**src/rtl/param_receiver.sv**
```systemverilog
// ---------------------------------------------------------------------------
// param_receiver -- oversampling asynchronous serial receiver with a
// four-phase req/ack output handshake.
//
// Frame format: one start bit (0), DATA_BITS payload bits LSB first,
// an optional parity bit (PARITY_MODE 0 none, 1 even, 2 odd), then
// STOP_BITS stop bits (1). One bit period is 8 ticks and one tick is
// CLKS_PER_TICK clocks.
//
// Optional feature macro: RX_MAJORITY_EN
//   defined   : every bit is the 2-of-3 vote of the samples taken at
//               phases 3, 4 and 5; the decision is made at phase 5.
//   undefined : every bit is a single sample taken at phase 4.
//
// Ports
//   clk         in   single clock, all logic on posedge
//   clr         in   synchronous active-high reset
//   rcv         in   asynchronous serial line, idle high
//   ack         in   consumer acknowledge
//   req         out  a received frame is available on data/flags
//   data        out  received payload (DATA_BITS wide)
//   parity_err  out  parity mismatch on the delivered frame
//   framing_err out  a stop bit was sampled 0 on the delivered frame
//   overrun     out  sticky: one or more frames were dropped
//   dbg_state   out  current FSM state (0 IDLE,1 START,2 DATA,3 PARITY,4 STOP)
//
// Handshake (four-phase): req rises one clock after a frame completes
// while req=0 and ack=0. data and the error flags are held while req=1.
// req falls the clock after ack=1 is sampled, and no new req is raised
// while ack=1. A frame completing while req=1 or ack=1 is dropped and
// sets overrun; overrun clears when the next frame is delivered.
// ---------------------------------------------------------------------------
module param_receiver #(
  parameter int DATA_BITS     = 8,
  parameter int PARITY_MODE   = 0,
  parameter int STOP_BITS     = 1,
  parameter int CLKS_PER_TICK = 579
) (
  input  logic                 clk,
  input  logic                 clr,
  input  logic                 rcv,
  input  logic                 ack,
  output logic                 req,
  output logic [DATA_BITS-1:0] data,
  output logic                 parity_err,
  output logic                 framing_err,
  output logic                 overrun,
  output logic [2:0]           dbg_state
);

  localparam int TW = (CLKS_PER_TICK > 1) ? $clog2(CLKS_PER_TICK) : 1;
  localparam logic [TW-1:0] TICK_MAX = TW'(CLKS_PER_TICK - 1);
  localparam logic [3:0]    LAST_BIT  = 4'(DATA_BITS - 1);
  localparam logic          LAST_STOP = 1'(STOP_BITS - 1);

  typedef enum logic [2:0] {
    S_IDLE   = 3'd0,
    S_START  = 3'd1,
    S_DATA   = 3'd2,
    S_PARITY = 3'd3,
    S_STOP   = 3'd4
  } state_t;

  state_t                 r_state;
  logic                   r_sync1, r_sync2, r_sync3;
  logic [TW-1:0]          r_tick_cnt;
  logic [2:0]             r_phase;
  logic [3:0]             r_bit_cnt;
  logic                   r_stop_cnt;
  logic [DATA_BITS-1:0]   r_shift;
  logic                   r_par_bit;
  logic                   r_frm;
  logic                   r_req;
  logic [DATA_BITS-1:0]   r_data;
  logic                   r_pe;
  logic                   r_fe;
  logic                   r_ovr;

  logic w_fall, w_tick, w_samp, w_bit, w_adv, w_done;
  logic w_par_xor, w_par_err, w_frm_err;

  // r_sync3 is the previous synchronized value, used only for edge detect.
  assign w_fall = r_sync3 & ~r_sync2;
  assign w_tick = (r_tick_cnt == TICK_MAX);
  assign w_adv  = w_tick && (r_phase == 3'd7);

`ifdef RX_MAJORITY_EN
  logic r_vote3, r_vote4;

  // Early samples for the vote; the third sample is the live value at phase 5.
  always_ff @(posedge clk) begin
    if (clr) begin
      r_vote3 <= 1'b1;
      r_vote4 <= 1'b1;
    end else begin
      if (w_tick && (r_phase == 3'd3)) r_vote3 <= r_sync2;
      if (w_tick && (r_phase == 3'd4)) r_vote4 <= r_sync2;
    end
  end

  assign w_samp = w_tick && (r_phase == 3'd5);
  assign w_bit  = (r_vote3 & r_vote4) | (r_vote3 & r_sync2) | (r_vote4 & r_sync2);
`else
  assign w_samp = w_tick && (r_phase == 3'd4);
  assign w_bit  = r_sync2;
`endif

  assign w_par_xor = (^r_shift) ^ r_par_bit;
  assign w_par_err = (PARITY_MODE == 1) ? w_par_xor :
                     (PARITY_MODE == 2) ? ~w_par_xor : 1'b0;

  // The last stop bit's own sample must be folded in on the completing cycle.
  assign w_frm_err = r_frm | ~w_bit;
  assign w_done    = (r_state == S_STOP) && w_samp && (r_stop_cnt == LAST_STOP);

  always_ff @(posedge clk) begin
    if (clr) begin
      r_state    <= S_IDLE;
      r_sync1    <= 1'b1;
      r_sync2    <= 1'b1;
      r_sync3    <= 1'b1;
      r_tick_cnt <= '0;
      r_phase    <= '0;
      r_bit_cnt  <= '0;
      r_stop_cnt <= 1'b0;
      r_shift    <= '0;
      r_par_bit  <= 1'b0;
      r_frm      <= 1'b0;
      r_req      <= 1'b0;
      r_data     <= '0;
      r_pe       <= 1'b0;
      r_fe       <= 1'b0;
      r_ovr      <= 1'b0;
    end else begin
      r_sync1 <= rcv;
      r_sync2 <= r_sync1;
      r_sync3 <= r_sync2;

      // Tick divider free-runs, but is re-aligned to the start edge.
      if ((r_state == S_IDLE) && w_fall) r_tick_cnt <= '0;
      else if (w_tick)                   r_tick_cnt <= '0;
      else                               r_tick_cnt <= r_tick_cnt + 1'b1;

      // Phase counter only runs inside a frame; 3-bit wrap gives 7 -> 0.
      if (r_state == S_IDLE) r_phase <= '0;
      else if (w_tick)       r_phase <= r_phase + 3'd1;

      case (r_state)
        S_IDLE: begin
          if (w_fall) begin
            r_state    <= S_START;
            r_bit_cnt  <= '0;
            r_stop_cnt <= 1'b0;
            r_par_bit  <= 1'b0;
            r_frm      <= 1'b0;
          end
        end
        S_START: begin
          if (w_samp && w_bit) r_state <= S_IDLE;   // false start
          else if (w_adv)      r_state <= S_DATA;
        end
        S_DATA: begin
          if (w_samp) r_shift <= {w_bit, r_shift[DATA_BITS-1:1]};
          if (w_adv) begin
            if (r_bit_cnt == LAST_BIT) begin
              r_bit_cnt <= '0;
              r_state   <= (PARITY_MODE == 0) ? S_STOP : S_PARITY;
            end else begin
              r_bit_cnt <= r_bit_cnt + 4'd1;
            end
          end
        end
        S_PARITY: begin
          if (w_samp) r_par_bit <= w_bit;
          if (w_adv)  r_state   <= S_STOP;
        end
        S_STOP: begin
          if (w_samp) begin
            if (!w_bit) r_frm <= 1'b1;
            // Leave right after the last stop sample so a following start
            // edge arriving early is not missed.
            if (r_stop_cnt == LAST_STOP) r_state <= S_IDLE;
          end
          if (w_adv) r_stop_cnt <= r_stop_cnt + 1'b1;
        end
        default: r_state <= S_IDLE;
      endcase

      if (r_req && ack) r_req <= 1'b0;

      if (w_done) begin
        if (!r_req && !ack) begin
          r_data <= r_shift;
          r_pe   <= w_par_err;
          r_fe   <= w_frm_err;
          r_req  <= 1'b1;
          r_ovr  <= 1'b0;
        end else begin
          r_ovr  <= 1'b1;
        end
      end
    end
  end

  assign req         = r_req;
  assign data        = r_data;
  assign parity_err  = r_pe;
  assign framing_err = r_fe;
  assign overrun     = r_ovr;
  assign dbg_state   = r_state;

endmodule

```
**config.mk**
```make
export PLATFORM = ihp-sg13g2
export DESIGN_NAME = param_receiver
export DESIGN_NICKNAME = d
export VERILOG_FILES = /design/src/rtl/param_receiver.sv
export SDC_FILE = /design/constraint.sdc
export NUM_CORES = 1
export LEC_CHECK = 0
export BUFFER_PORTS_ARGS = -buffer_cell sg13g2_buf_2
export CAP_MARGIN = 25
export CORE_MARGIN = 24
export CORE_UTILIZATION = 39
export DETAILED_ROUTE_END_ITERATION = 8
export PLACE_DENSITY = 0.65
export SETUP_SLACK_MARGIN = 0.02
export SYNTH_ARGS = -nofsm -noshare
export SYNTH_HDL_FRONTEND = slang
export SYNTH_SLANG_ARGS = --single-unit
```
**constraint.sdc**
```tcl
create_clock -name clk -period 2 [get_ports clk]
set_input_delay 0.4 -clock clk [delete_from_list [all_inputs] [get_ports clk]]
set_output_delay 0.4 -clock clk [all_outputs]
set_load 0.02 [all_outputs]
```
---- Word-level counts from Yosys, hierarchy flattened ----
Index checks and enable logic that the tools add are counted.
storage, ports and cells
  register bits ........................... 44
  input port bits ......................... 4
  output and inout bits ................... 15
  logic and storage cells ................. 83
operators by class
  add/subtract/negate cells ............... 4
  equality and inequality tests ........... 17
  mux-type cells .......................... 23
  bitwise gates (word level) .............. 4
  reductions and logical operators ........ 21
operators by type and width
  cell                                                             count
  3-bit 2-to-1 mux                                                 8
  2-bit != test, second input constant                             8
  3-bit one-hot mux with 5 select lines                            1
  4-bit 2-to-1 mux                                                 3
  10-bit by 1-bit adder with 10-bit output, second input constant  1
  10-bit == test, second input constant                            1
  3-bit == test, second input constant                             3
  1-bit logical AND                                                8
  1-bit 2-to-1 mux                                                 8
  4-bit one-hot mux with 2 select lines                            1
  7-bit AND reduction                                              1
  3-bit by 2-bit == test with 1-bit output, second input constant  2
  3-bit AND reduction                                              2
  4-bit by 1-bit adder with 4-bit output, second input constant    1
  4-bit by 3-bit == test with 1-bit output, second input constant  1
  1-bit one-hot mux with 2 select lines                            2
  2-bit AND reduction                                              2
  4-bit AND reduction                                              1
  2-bit nonzero test                                               2
  3-bit by 1-bit adder with 3-bit output, second input constant    1
  3-bit by 1-bit == test with 1-bit output, second input constant  1
  3-bit zero test                                                  1
  3-bit != test, second input constant                             1
  3-bit OR reduction                                               1
  6 further kinds                                                  8

---- Longest topological paths before layout ----
Gate-level depths: netlist (run 1).
  word-level depth ........................ 5
  mapped depth ............................ 8
  depth with buffers taken out ............ 6

---- Worst setup path before layout (run 1) ----
Ideal clock, no wire load.
  path kind ............................... register to register
  start point ............................. register r_tick_cnt[6]
  end point ............................... register r_state[2], in the netlist dbg_state[2]
  setup time .............................. 0.121 ns
  arrival time ............................ 1.108 ns
  required time ........................... 1.879 ns
  slack ................................... 0.771 ns
  cell stages (with the launch flop) ...... 8
  path buffers ............................ 1
  period minus slack after synthesis ...... 1.229 ns
  cell sequence ........................... dfrbpq_1 > nor2b_1 > nand4_1 > buf_4 > or4_2 > and2_2 > or4_1 > a21oi_2
on the way
  cells in the longest elaborated chain, start to end .. 5
  elaborated cells between the ends (all ways) .. 11
  those cells by class .................... 5 x eq/ne; 2 x mux; 4 x reduce/logical
RTL lines
  what                                                                                    line  text
  from (decl)                                                                             66    logic [TW-1:0] r_tick_cnt;
  from (signal assigned)                                                                  142   else r_tick_cnt <= r_tick_cnt + 1'b1;
  10-bit == test (*)                                                                      84    assign w_tick = (r_tick_cnt == TICK_MAX);
  1-bit logical AND                                                                       104   assign w_samp = w_tick && (r_phase == 3'd4);
  1-bit logical AND                                                                       159   if (w_samp && w_bit) r_state <= S_IDLE;
  3-bit != test (no line) or 3-bit 2-to-1 mux (tied branches)                             -
  7-bit AND reduction (no line) or 3-bit one-hot mux with 5 select lines (tied branches)  -
  to (signal assigned)                                                                    167   r_state <= (PARITY_MODE == 0) ? S_STOP : S_PARITY;
  to (decl)                                                                               64    state_t r_state;
Mark *: on every way between the ends. The rest lies on a longest branch, timed or not.
A chain may end at the register's enable or synchronous reset.

---- Worst setup path after layout (run 1) ----
Ends and elaborated chain as after synthesis.

==> results_dict.tcl, run 1 <==
set metrics [dict create \
    status "finished clean" \
    finalClockSkew_ns 0.00466 \
    fmax_mhz 655 \
    rsz0062_at_grt "no" \
    dieArea_sq_um 22000 \
    grt_max_degree 9 \
    nNetsFinal 309 \
    cts_buffer_depth 2 \
    hp-class "reg -> reg" \
    cts_buffers 9 \
    arrival_ns 1.64 \
    grt_pass1_vias 1722 \
    hold_ws_ns 0.284 \
    critical_path_required_ns 2.11 \
    setup_tns_ns 0 \
    routed_wl_microns 5840 \
    drv_fanout 0 \
    drv_slew 0 \
    synth_area_leaders "dfrbpq_1 (55%), nand2_1 (8.9%), a21oi_1 (5.3%)" \
    core_area_sq_um 9480 \
    placed_area_sq_um 4360 \
    yosysUniqueCellTypes 34 \
    synth_warnings 1 \
    drc 0 \
    start_util 0.414 \
    ctsResizeCount 0 \
    yosysTopAreaCellShare 0.549 \
    grt_usage 0.0403 \
    cp-start-kind "flop" \
    pwr-share-seq 0.736 \
    place.gp.congestion 0.485 \
    synth.yosys.seq_area_share 0.549 \
    slew-limit-headroom 0.847 \
    dp_cells 294 \
    internal_power_mw 1.38 \
    peakVddDrop_mv 2.72 \
    switchingPower_mw 0.250 \
    synth_area_per_cell_sq_um 16.8 \
    wl_per_cell_microns 19.0 \
    diodes 0 \
    ant_nets 0 \
    p_sw_frac 0.153 \
    syn_inst 234 \
    p_comb_frac 0.037 \
    syn_area_sq_um 3930 \
    post-route-period-util 0.763 \
    tritoncts "done" \
    path_clk_slew_ns 0.05 \
    leakagePower_nw 318 \
    htree_num_levels 3 \
    via_per_inst 5.37 \
    grt_antenna_before_repair 0 \
    ff2ff_setup_slack_ns 0.47 \
    grt_overflow 0 \
    synth_area_leader_cell "dfrbpq_1" \
    root_buffer "buf_4" \
    num_vias 1650 \
    ys.flop_type "dfrbpq_1" \
    power-per-cell-area_nw_per_um2 362 \
    place_hpwl_microns 4480 \
    io_pins 19 \
    ys_ff_latch 44 \
    period_needed_ns 1.53 \
    post_cts.repair.setup_buffers 0 \
    critPathCaptureType "flop" \
    clock_sinks 44 \
    port_buffers 17 \
    tightest_slew_ns 0.384 \
    p_clk_frac 0.227 \
    layout.cells.non_filler 307 \
    cts_hold_buf 0 \
    die_h_microns 148 \
    rows 25 \
    hold_violations 0 \
    dieWidth_microns 148 \
    critPathMaxFanout 6 \
    drive_gt1_frac 0.114 \
    grt_first_pass_wirelength_microns 9830 \
    insertion_delay_ns 0.24 \
    firstDrtPassIters 4 \
    finalPower_mw 1.63 \
    setup_violations 0 \
    tap_cells 0 \
    dr.first_iter.drc_count 89 \
    crit_type "reg -> reg" \
    area_delta_synth_final_pct 14.8 \
    post-route-cell-area_sq_um 4510 \
    max-cap-violations 0 \
]
sequential cells by signal (all words and copies together), names as in the netlist:
signal       flops
r_tick_cnt      10
data             8
r_shift          8
r_bit_cnt        4
dbg_state        3
r_phase          3
framing_err      1
overrun          1
r_frm            1
r_stop_cnt       1
r_sync1          1
r_sync2          1
r_sync3          1
req              1
per-stage QoR:
| step | utilization | worst slack [ns] |
|---|---|---|
| 2_1_floorplan | - | 0.771 |
| 5_1_grt | 0.476 | 0.336 |
| 4_1_cts | 0.476 | 0.489 |
| 6_report | 0.476 | 0.474 |
| 3_3_place_gp | 0.460 | 0.536 |
| 3_5_place_dp | 0.460 | 0.524 |
logic make-up (layout without fill, tap and decap cells):
family	count (synthesis)	in the layout	synth area share
AO/OA/AOI/OAI	32	32	0.0776
flip-flops	44	44	0.549
other	2	45	0.00370
buffers and inverters	18	48	0.0388
multiplexers	1	1	0.00462
AND/OR/NAND/NOR	125	125	0.282
XOR/XNOR	12	12	0.0443
cell usage in the layout, fill, tap and decap left out, types with 2 or more instances in the layout:
| cell | instances |
|---|---|
| and4_1 | 2 |
| and2_1 | 11 |
| xor2_1 | 6 |
| nor2_2 | 2 |
| tiehi | 44 |
| nor2_1 | 22 |
| dfrbpq_1 | 44 |
| or2_1 | 5 |
| xnor2_1 | 6 |
| nor3_1 | 7 |
| inv_1 | 12 |
| buf_1 | 10 |
| nor4_2 | 3 |
| or4_1 | 2 |
| buf_2 | 17 |
| nand4_1 | 8 |
| nor2b_1 | 2 |
| a21oi_1 | 23 |
| o21ai_1 | 6 |
| buf_4 | 9 |
| nand2_1 | 48 |
| nand3_1 | 5 |
final cells by class:
| type | instances | area, sq um |
|---|---|---|
| flip-flops and latches | 44 | 2160 |
| inverters | 8 | 43.5 |
| tie cells | 45 | 327 |
| fillers | 591 | 4970 |
| repair buffers | 27 | 227 |
| clock inverters | 4 | 21.8 |
| clock buffers | 9 | 131 |
| multi-input cells | 170 | 1610 |
power groups by stage:
stage               combinational (mW)  sequential (mW)  clock [mW]
finish                          0.0606             1.20       0.370
CTS                             0.0596             1.20       0.385
floorplan                       0.0465             1.22           0
detailed placement              0.0593             1.22           0
global placement                0.0592             1.22           0
global route                    0.0691             1.20       0.420
path summary, 6_finish.rpt:
| kind | start | endpoint | depth (start not counted) |
|---|---|---|---|
| min | r_bit_cnt[3] | r_bit_cnt[3] | 2 |
| min reg2reg | r_bit_cnt[3] | r_bit_cnt[3] | 2 |
| max reg2reg | r_tick_cnt[6] | dbg_state[2] | 7 |
| max | r_tick_cnt[6] | dbg_state[2] | 7 |
layer usage:
metal   GRT usage  wire [microns]
Metal4          0              74
Metal3     0.0692            2720
Metal2     0.0947            3050
Metal5          0               0
Yosys cell counts (all sizes together) (5+ instances only):
cell / count
nand2: 49
dfrbpq: 44
a21oi: 24
nor2: 24
and2: 12
buf: 10
inv: 8
nand4: 8
nor3: 7
o21ai: 6
xnor2: 6
xor2: 6
nand3: 5
or2: 5
critical path: stages (launching register included):
cell,delay (ns)
dfrbpq_1,0.22
nor2b_1,0.11
nand4_1,0.18
buf_1,0.17
o21ai_1,0.15
nand4_1,0.27
or4_1,0.23
a21oi_2,0.06
No activity file was read; power rests on OpenSTA's default activity.
==> inputs of run 2 (changes only) <==
PLACE_DENSITY = 0.68   (was 0.65)
clock period = 1.4 ns   (was 2 ns; I/O delays follow)
==> run 2 against run 1 <==
Compared with the run above: combinational power is 58% higher; critical path depth stayed put; fmax is 17% higher; die area stayed put; via count is 2.5% higher; register-to-register slack worse by 0.38 ns; global-route usage is 0.13 points lower; first-iteration DRC count is 13% higher; hold slack worse by 0.11 ns; core utilization is 1.4 points higher; power is 43% higher; highest routed layer unchanged.
==> results_dict.tcl, run 2 (synthesized netlist as in run 1, its figures left out) <==
set metrics [dict create \
    timing.rr.end "dbg_state[1]" \
    firstDrtPassIters 4 \
    drv_slew 0 \
    hp-class "in -> reg" \
    cp-start-kind "flop" \
    setup_violations 0 \
    port_buffers 17 \
    crit_chain "nor2b_1 -> nand4_1 -> buf_2 -> or4_2 -> and2_2 -> a221oi_1 -> nor4_2" \
    ff2ff_path_depth 7 \
    nNetsFinal 322 \
    tritoncts "done" \
    critical_path_required_ns 1.51 \
    slowest_stage "or4_2" \
    start_util 0.414 \
    setup_tns_ns 0 \
    largest_reg_flops 10 \
    die_h_microns 148 \
    grt_max_degree 9 \
    grt_usage 0.0390 \
    top_register "r_tick_cnt" \
    path_clk_slew_ns 0.04 \
    final_cell_mix "nand2_1 (47), tiehi (44), dfrbpq_1 (43)" \
    place.gp.congestion 0.486 \
    grt_pass1_vias 1711 \
    drc 0 \
    io_pins 19 \
    dieWidth_microns 148 \
    layout_commonest_cell "nand2_1" \
    grt_overflow 0 \
    root_buffer "buf_4" \
    via_per_inst 5.28 \
    core_area_sq_um 9480 \
    arrival_ns 1.42 \
    dr_wl_metal3_microns 2740 \
    wl_per_cell_microns 18.3 \
    drive_gt1_frac 0.141 \
    tightest_slew_ns 0.244 \
    clock_sinks 44 \
    insertion_delay_ns 0.23 \
    wl_metal2_microns 3070 \
    peakVddDrop_mv 3.16 \
    htree_num_levels 3 \
    tap_cells 0 \
    place_hpwl_microns 4470 \
    post-route-period-util 0.935 \
    hold_violations 0 \
    dr.first_iter.drc_count 101 \
    r2r-start "r_tick_cnt[6]" \
    fmax_mhz 764 \
    rows 25 \
    holdCritStartpoint "ack" \
    diodes 0 \
    crit_type "reg -> reg" \
    cts_buffers 9 \
    status "finished clean" \
    cts_buffer_depth 2 \
    critPathMaxFanout 6 \
    ff2ff_setup_slack_ns 0.09 \
    cts_hold_buf 0 \
    finalClockSkew_ns 0.00414 \
    slew-limit-headroom 0.903 \
    fillers 564 \
    wl_metal4_microns 54 \
    ant_nets 0 \
    dieArea_sq_um 22000 \
    max-cap-violations 0 \
    period_needed_ns 1.31 \
    area_delta_synth_final_pct 18.1 \
    final_util 0.489 \
    critPathCaptureType "flop" \
    num_vias 1691 \
    grt_antenna_before_repair 0 \
    max_stage_delay_ns 0.27 \
    leakagePower_nw 318 \
    hold_depth 2 \
    drv_fanout 0 \
    routed_wl_microns 5860 \
    grt_first_pass_wirelength_microns 9550 \
    rsz0062_at_grt "no" \
    hold_path_end "req" \
    power-per-cell-area_nw_per_um2 502 \
]
[run 2: repair_timing]
item	CTS	global route
hold endpoints to repair	0	0
setup endpoints to repair	0	17
resized for setup	0	6
setup buffers	0	7
[run 2: how the worst max path moves through the flow]
| stage | startpoint | endpoint | slack (ns) | cells past startpoint |
|---|---|---|---|---|
| 2_1_floorplan | r_tick_cnt[6] | dbg_state[2] | 0.17 | 7 |
| 3_3_place_gp | r_tick_cnt[6] | dbg_state[1] | 0.08 | 7 |
| 3_5_place_dp | r_tick_cnt[6] | dbg_state[2] | 0.05 | 7 |
| 4_1_cts | r_tick_cnt[6] | dbg_state[2] | 0.03 | 7 |
| 5_1_grt | r_tick_cnt[1] | dbg_state[1] | 0.01 | 7 |
| 6_report | r_tick_cnt[6] | dbg_state[1] | 0.09 | 7 |
[run 2: through the flow]
stage	total power, mW	instances	worst slack, ns	instance area, sq um	hold WS [ns]
6_report	2.33	320	0.0908	4640	0.175
3_5_place_dp	1.82	300	0.0520	4410	0.267
3_3_place_gp	1.82	300	0.0752	4410	0.269
5_1_grt	2.41	320	0.0110	4640	0.148
4_1_cts	2.34	313	0.0306	4570	0.166
2_1_floorplan	1.80	277	0.171	4240	0.256
[run 2: per-layer routing]
metal / part of all wire / vias up / global-route usage
Metal3: 0.47 / 10 / 0.0658
Metal1: - / 942 / -
Metal2: 0.52 / 739 / 0.0932
Metal5: 0 / - / 0
Metal4: 0.0092 / 0 / 0
[run 2: critical path, delay by kind of cell, from the launching register on]
family | cells | cell delay (ns)
flops | 1 | 0.21
simple gates | 5 | 0.68
compound gates | 1 | 0.19
buf+inv | 1 | 0.12
[run 2: layout make-up]
class,instances,area (sq um),share of cell area
inverter,8,43.5,0.00939
multi-input combinational,170,1620,0.349
tie,45,327,0.0704
clock inverter,4,21.8,0.00469
clock buffer,9,131,0.0282
sequential,44,2160,0.465
timing repair buffer,40,341,0.0735
[run 2: where the power goes]
group / internal, mW / total [mW] / switching (mW)
combinational: 0.0323 / 0.0960 / 0.0637
sequential: 1.71 / 1.72 / 0.0117
clock: 0.244 / 0.517 / 0.272
==> inputs of run 3 (changes only) <==
REMOVE_ABC_BUFFERS = 1   (was not set)
==> run 3 against run 2 <==
Compared with the run above: clock skew about the same; fmax up 1.8%; core utilization down 0.096 points; power up 0.18%; via count down 1.8%; first-iteration DRC count down 20%; critical path depth up 1; clock power about the same; register-to-register slack better by 0.02 ns; setup slack better by 0.023 ns; sequential power about the same.
==> results_dict.tcl, run 3 (synthesized netlist as in run 1, its figures left out) <==
set metrics [dict create \
    crit_chain "nor2b_1 -> nand4_1 -> buf_4 -> o21ai_1 -> nand4_1 -> buf_1 -> a221oi_1 -> nor4_2" \
    drive_gt1_frac 0.138 \
    cp-start-kind "flop" \
    fillers 575 \
    hp-class "in -> reg" \
    dieWidth_microns 148 \
    ff2ff_path_depth 8 \
    critPathMostFrequentCell "nand4_1" \
    dr.first_iter.drc_count 81 \
    place_ws_ns 0.107 \
    htree_num_levels 3 \
    path_clk_slew_ns 0.04 \
    layout_commonest_cell "nand2_1" \
    max_stage_delay_ns 0.20 \
    diodes 0 \
    period_needed_ns 1.29 \
    insertion_delay_ns 0.23 \
    ff2ff_setup_slack_ns 0.11 \
    final_cell_mix "nand2_1 (47), tiehi (44), dfrbpq_1 (43)" \
    largest_reg_flops 10 \
    clock_sinks 44 \
    place_hpwl_microns 4540 \
    hold_depth 2 \
    routed_wl_microns 5880 \
    internal_power_mw 1.98 \
    top_register "r_tick_cnt" \
    tap_cells 0 \
    pwr-share-seq 0.735 \
    critPathMaxFanout 7 \
    rsz0062_at_grt "yes" \
    post-route-period-util 0.919 \
    status "finished clean" \
    wl_metal4_microns 98 \
    hold_violations 0 \
    post-route-cell-area_sq_um 4630 \
    p_sw_frac 0.150 \
    drc 0 \
    leakagePower_nw 315 \
    drv_slew 0 \
    rows 25 \
    hold_ws_ns 0.175 \
    start_util 0.414 \
    max-cap-violations 0 \
    r2r-start "r_tick_cnt[6]" \
    setup_tns_ns 0 \
    p_clk_frac 0.222 \
    critical_path_required_ns 1.51 \
    via_per_inst 5.22 \
    timing.rr.end "dbg_state[1]" \
    cts_hold_buf 0 \
    finalPower_mw 2.33 \
    critPathCaptureType "flop" \
    die_h_microns 148 \
    dieArea_sq_um 22000 \
    peakVddDrop_mv 3.21 \
    area_delta_synth_final_pct 17.9 \
    crit_end "dbg_state[1]" \
    slowest_stage "nand4_1" \
    ant_nets 0 \
    grt_antenna_before_repair 0 \
    arrival_ns 1.39 \
    cts_buffer_depth 2 \
    setup_violations 0 \
    cp-startpoint "r_tick_cnt[6]" \
    port_buffers 17 \
    switchingPower_mw 0.350 \
    tritoncts "done" \
    fmax_mhz 777 \
    root_buffer "buf_4" \
    wl_per_cell_microns 18.5 \
    slew-limit-headroom 0.924 \
    io_pins 19 \
    tightest_slew_ns 0.191 \
    grt_usage 0.0397 \
    firstDrtPassIters 4 \
    core_area_sq_um 9480 \
    finalClockSkew_ns 0.00403 \
    placed_area_sq_um 4440 \
    grt_overflow 0 \
    drv_fanout 0 \
    grt_max_degree 9 \
    power-per-cell-area_nw_per_um2 504 \
    worst_slack_ns 0.114 \
    nNetsFinal 320 \
    dr_wl_metal3_microns 2520 \
    p_comb_frac 0.043 \
    place.gp.congestion 0.481 \
    grt_first_pass_wirelength_microns 9780 \
    crit_type "reg -> reg" \
    wl_metal2_microns 3260 \
    cts_buffers 9 \
    grt_pass1_vias 1671 \
    num_vias 1660 \
]
[run 3: changes by cell type in the layout (fill, tap and decap cells not counted)]
cell    delta
buf_4      +1
and2_1     +1
nor2_1     -1
buf_1      -1
and2_2     -1
buf_2      -2
nor2_2     +1
[run 3: power groups by stage]
stage / Combinational (mW) / Sequential (mW) / Clock [mW]
6_report: 0.101 / 1.71 / 0.519
5_1_grt: 0.115 / 1.71 / 0.600
4_1_cts: 0.0933 / 1.71 / 0.543
3_5_place_dp: 0.0929 / 1.74 / 0
3_3_place_gp: 0.0912 / 1.74 / 0
2_1_floorplan: 0.0561 / 1.74 / 0
[run 3: cell type report]
| cell class | count | area, sq um | share of cell area |
|---|---|---|---|
| sequential | 44 | 2160 | 0.466 |
| inverter | 8 | 43.5 | 0.00940 |
| tie | 45 | 327 | 0.0705 |
| clock buffer | 9 | 131 | 0.0282 |
| timing repair buffer | 38 | 330 | 0.0713 |
| multi-input combinational | 170 | 1620 | 0.350 |
| clock inverter | 4 | 21.8 | 0.00470 |
[run 3: worst min-delay path by stage]
stage / start / to / slack, ns
final: ack / req / 0.18
after global routing: ack / req / 0.15
after CTS: ack / req / 0.16
after detailed placement: r_sync1 / r_sync2 / 0.27
after global placement: r_bit_cnt[3] / r_bit_cnt[3] / 0.27
after floorplan: r_bit_cnt[3] / r_bit_cnt[3] / 0.25
[run 3: critical path, delay by kind of cell (launching register included)]
kind / cells / cell delay, ns
AOI/OAI and AO/OA: 2 / 0.25
buffers and inverters: 2 / 0.25
DFF: 1 / 0.18
and+or+nand+nor: 4 / 0.49
[run 3: layer usage]
layer / track usage / vias up / part of all wire
Metal1: - / 937 / -
Metal2: 0.104 / 704 / 0.55
Metal3: 0.0603 / 19 / 0.43
Metal4: 0 / 0 / 0.017
Metal5: 0 / - / 0
[run 3: per-stage QoR]
stage | util | instances
floorplan | - | 267
global placement | 0.469 | 304
detailed placement | 0.469 | 304
CTS | 0.485 | 317
global route | 0.488 | 318
finish | 0.488 | 318
[run 3: repair_timing]
action | 4_1_cts | 5_1_grt
setup buffers | 0 | 1
setup endpoints to repair | 0 | 15
resized for setup | 0 | 6
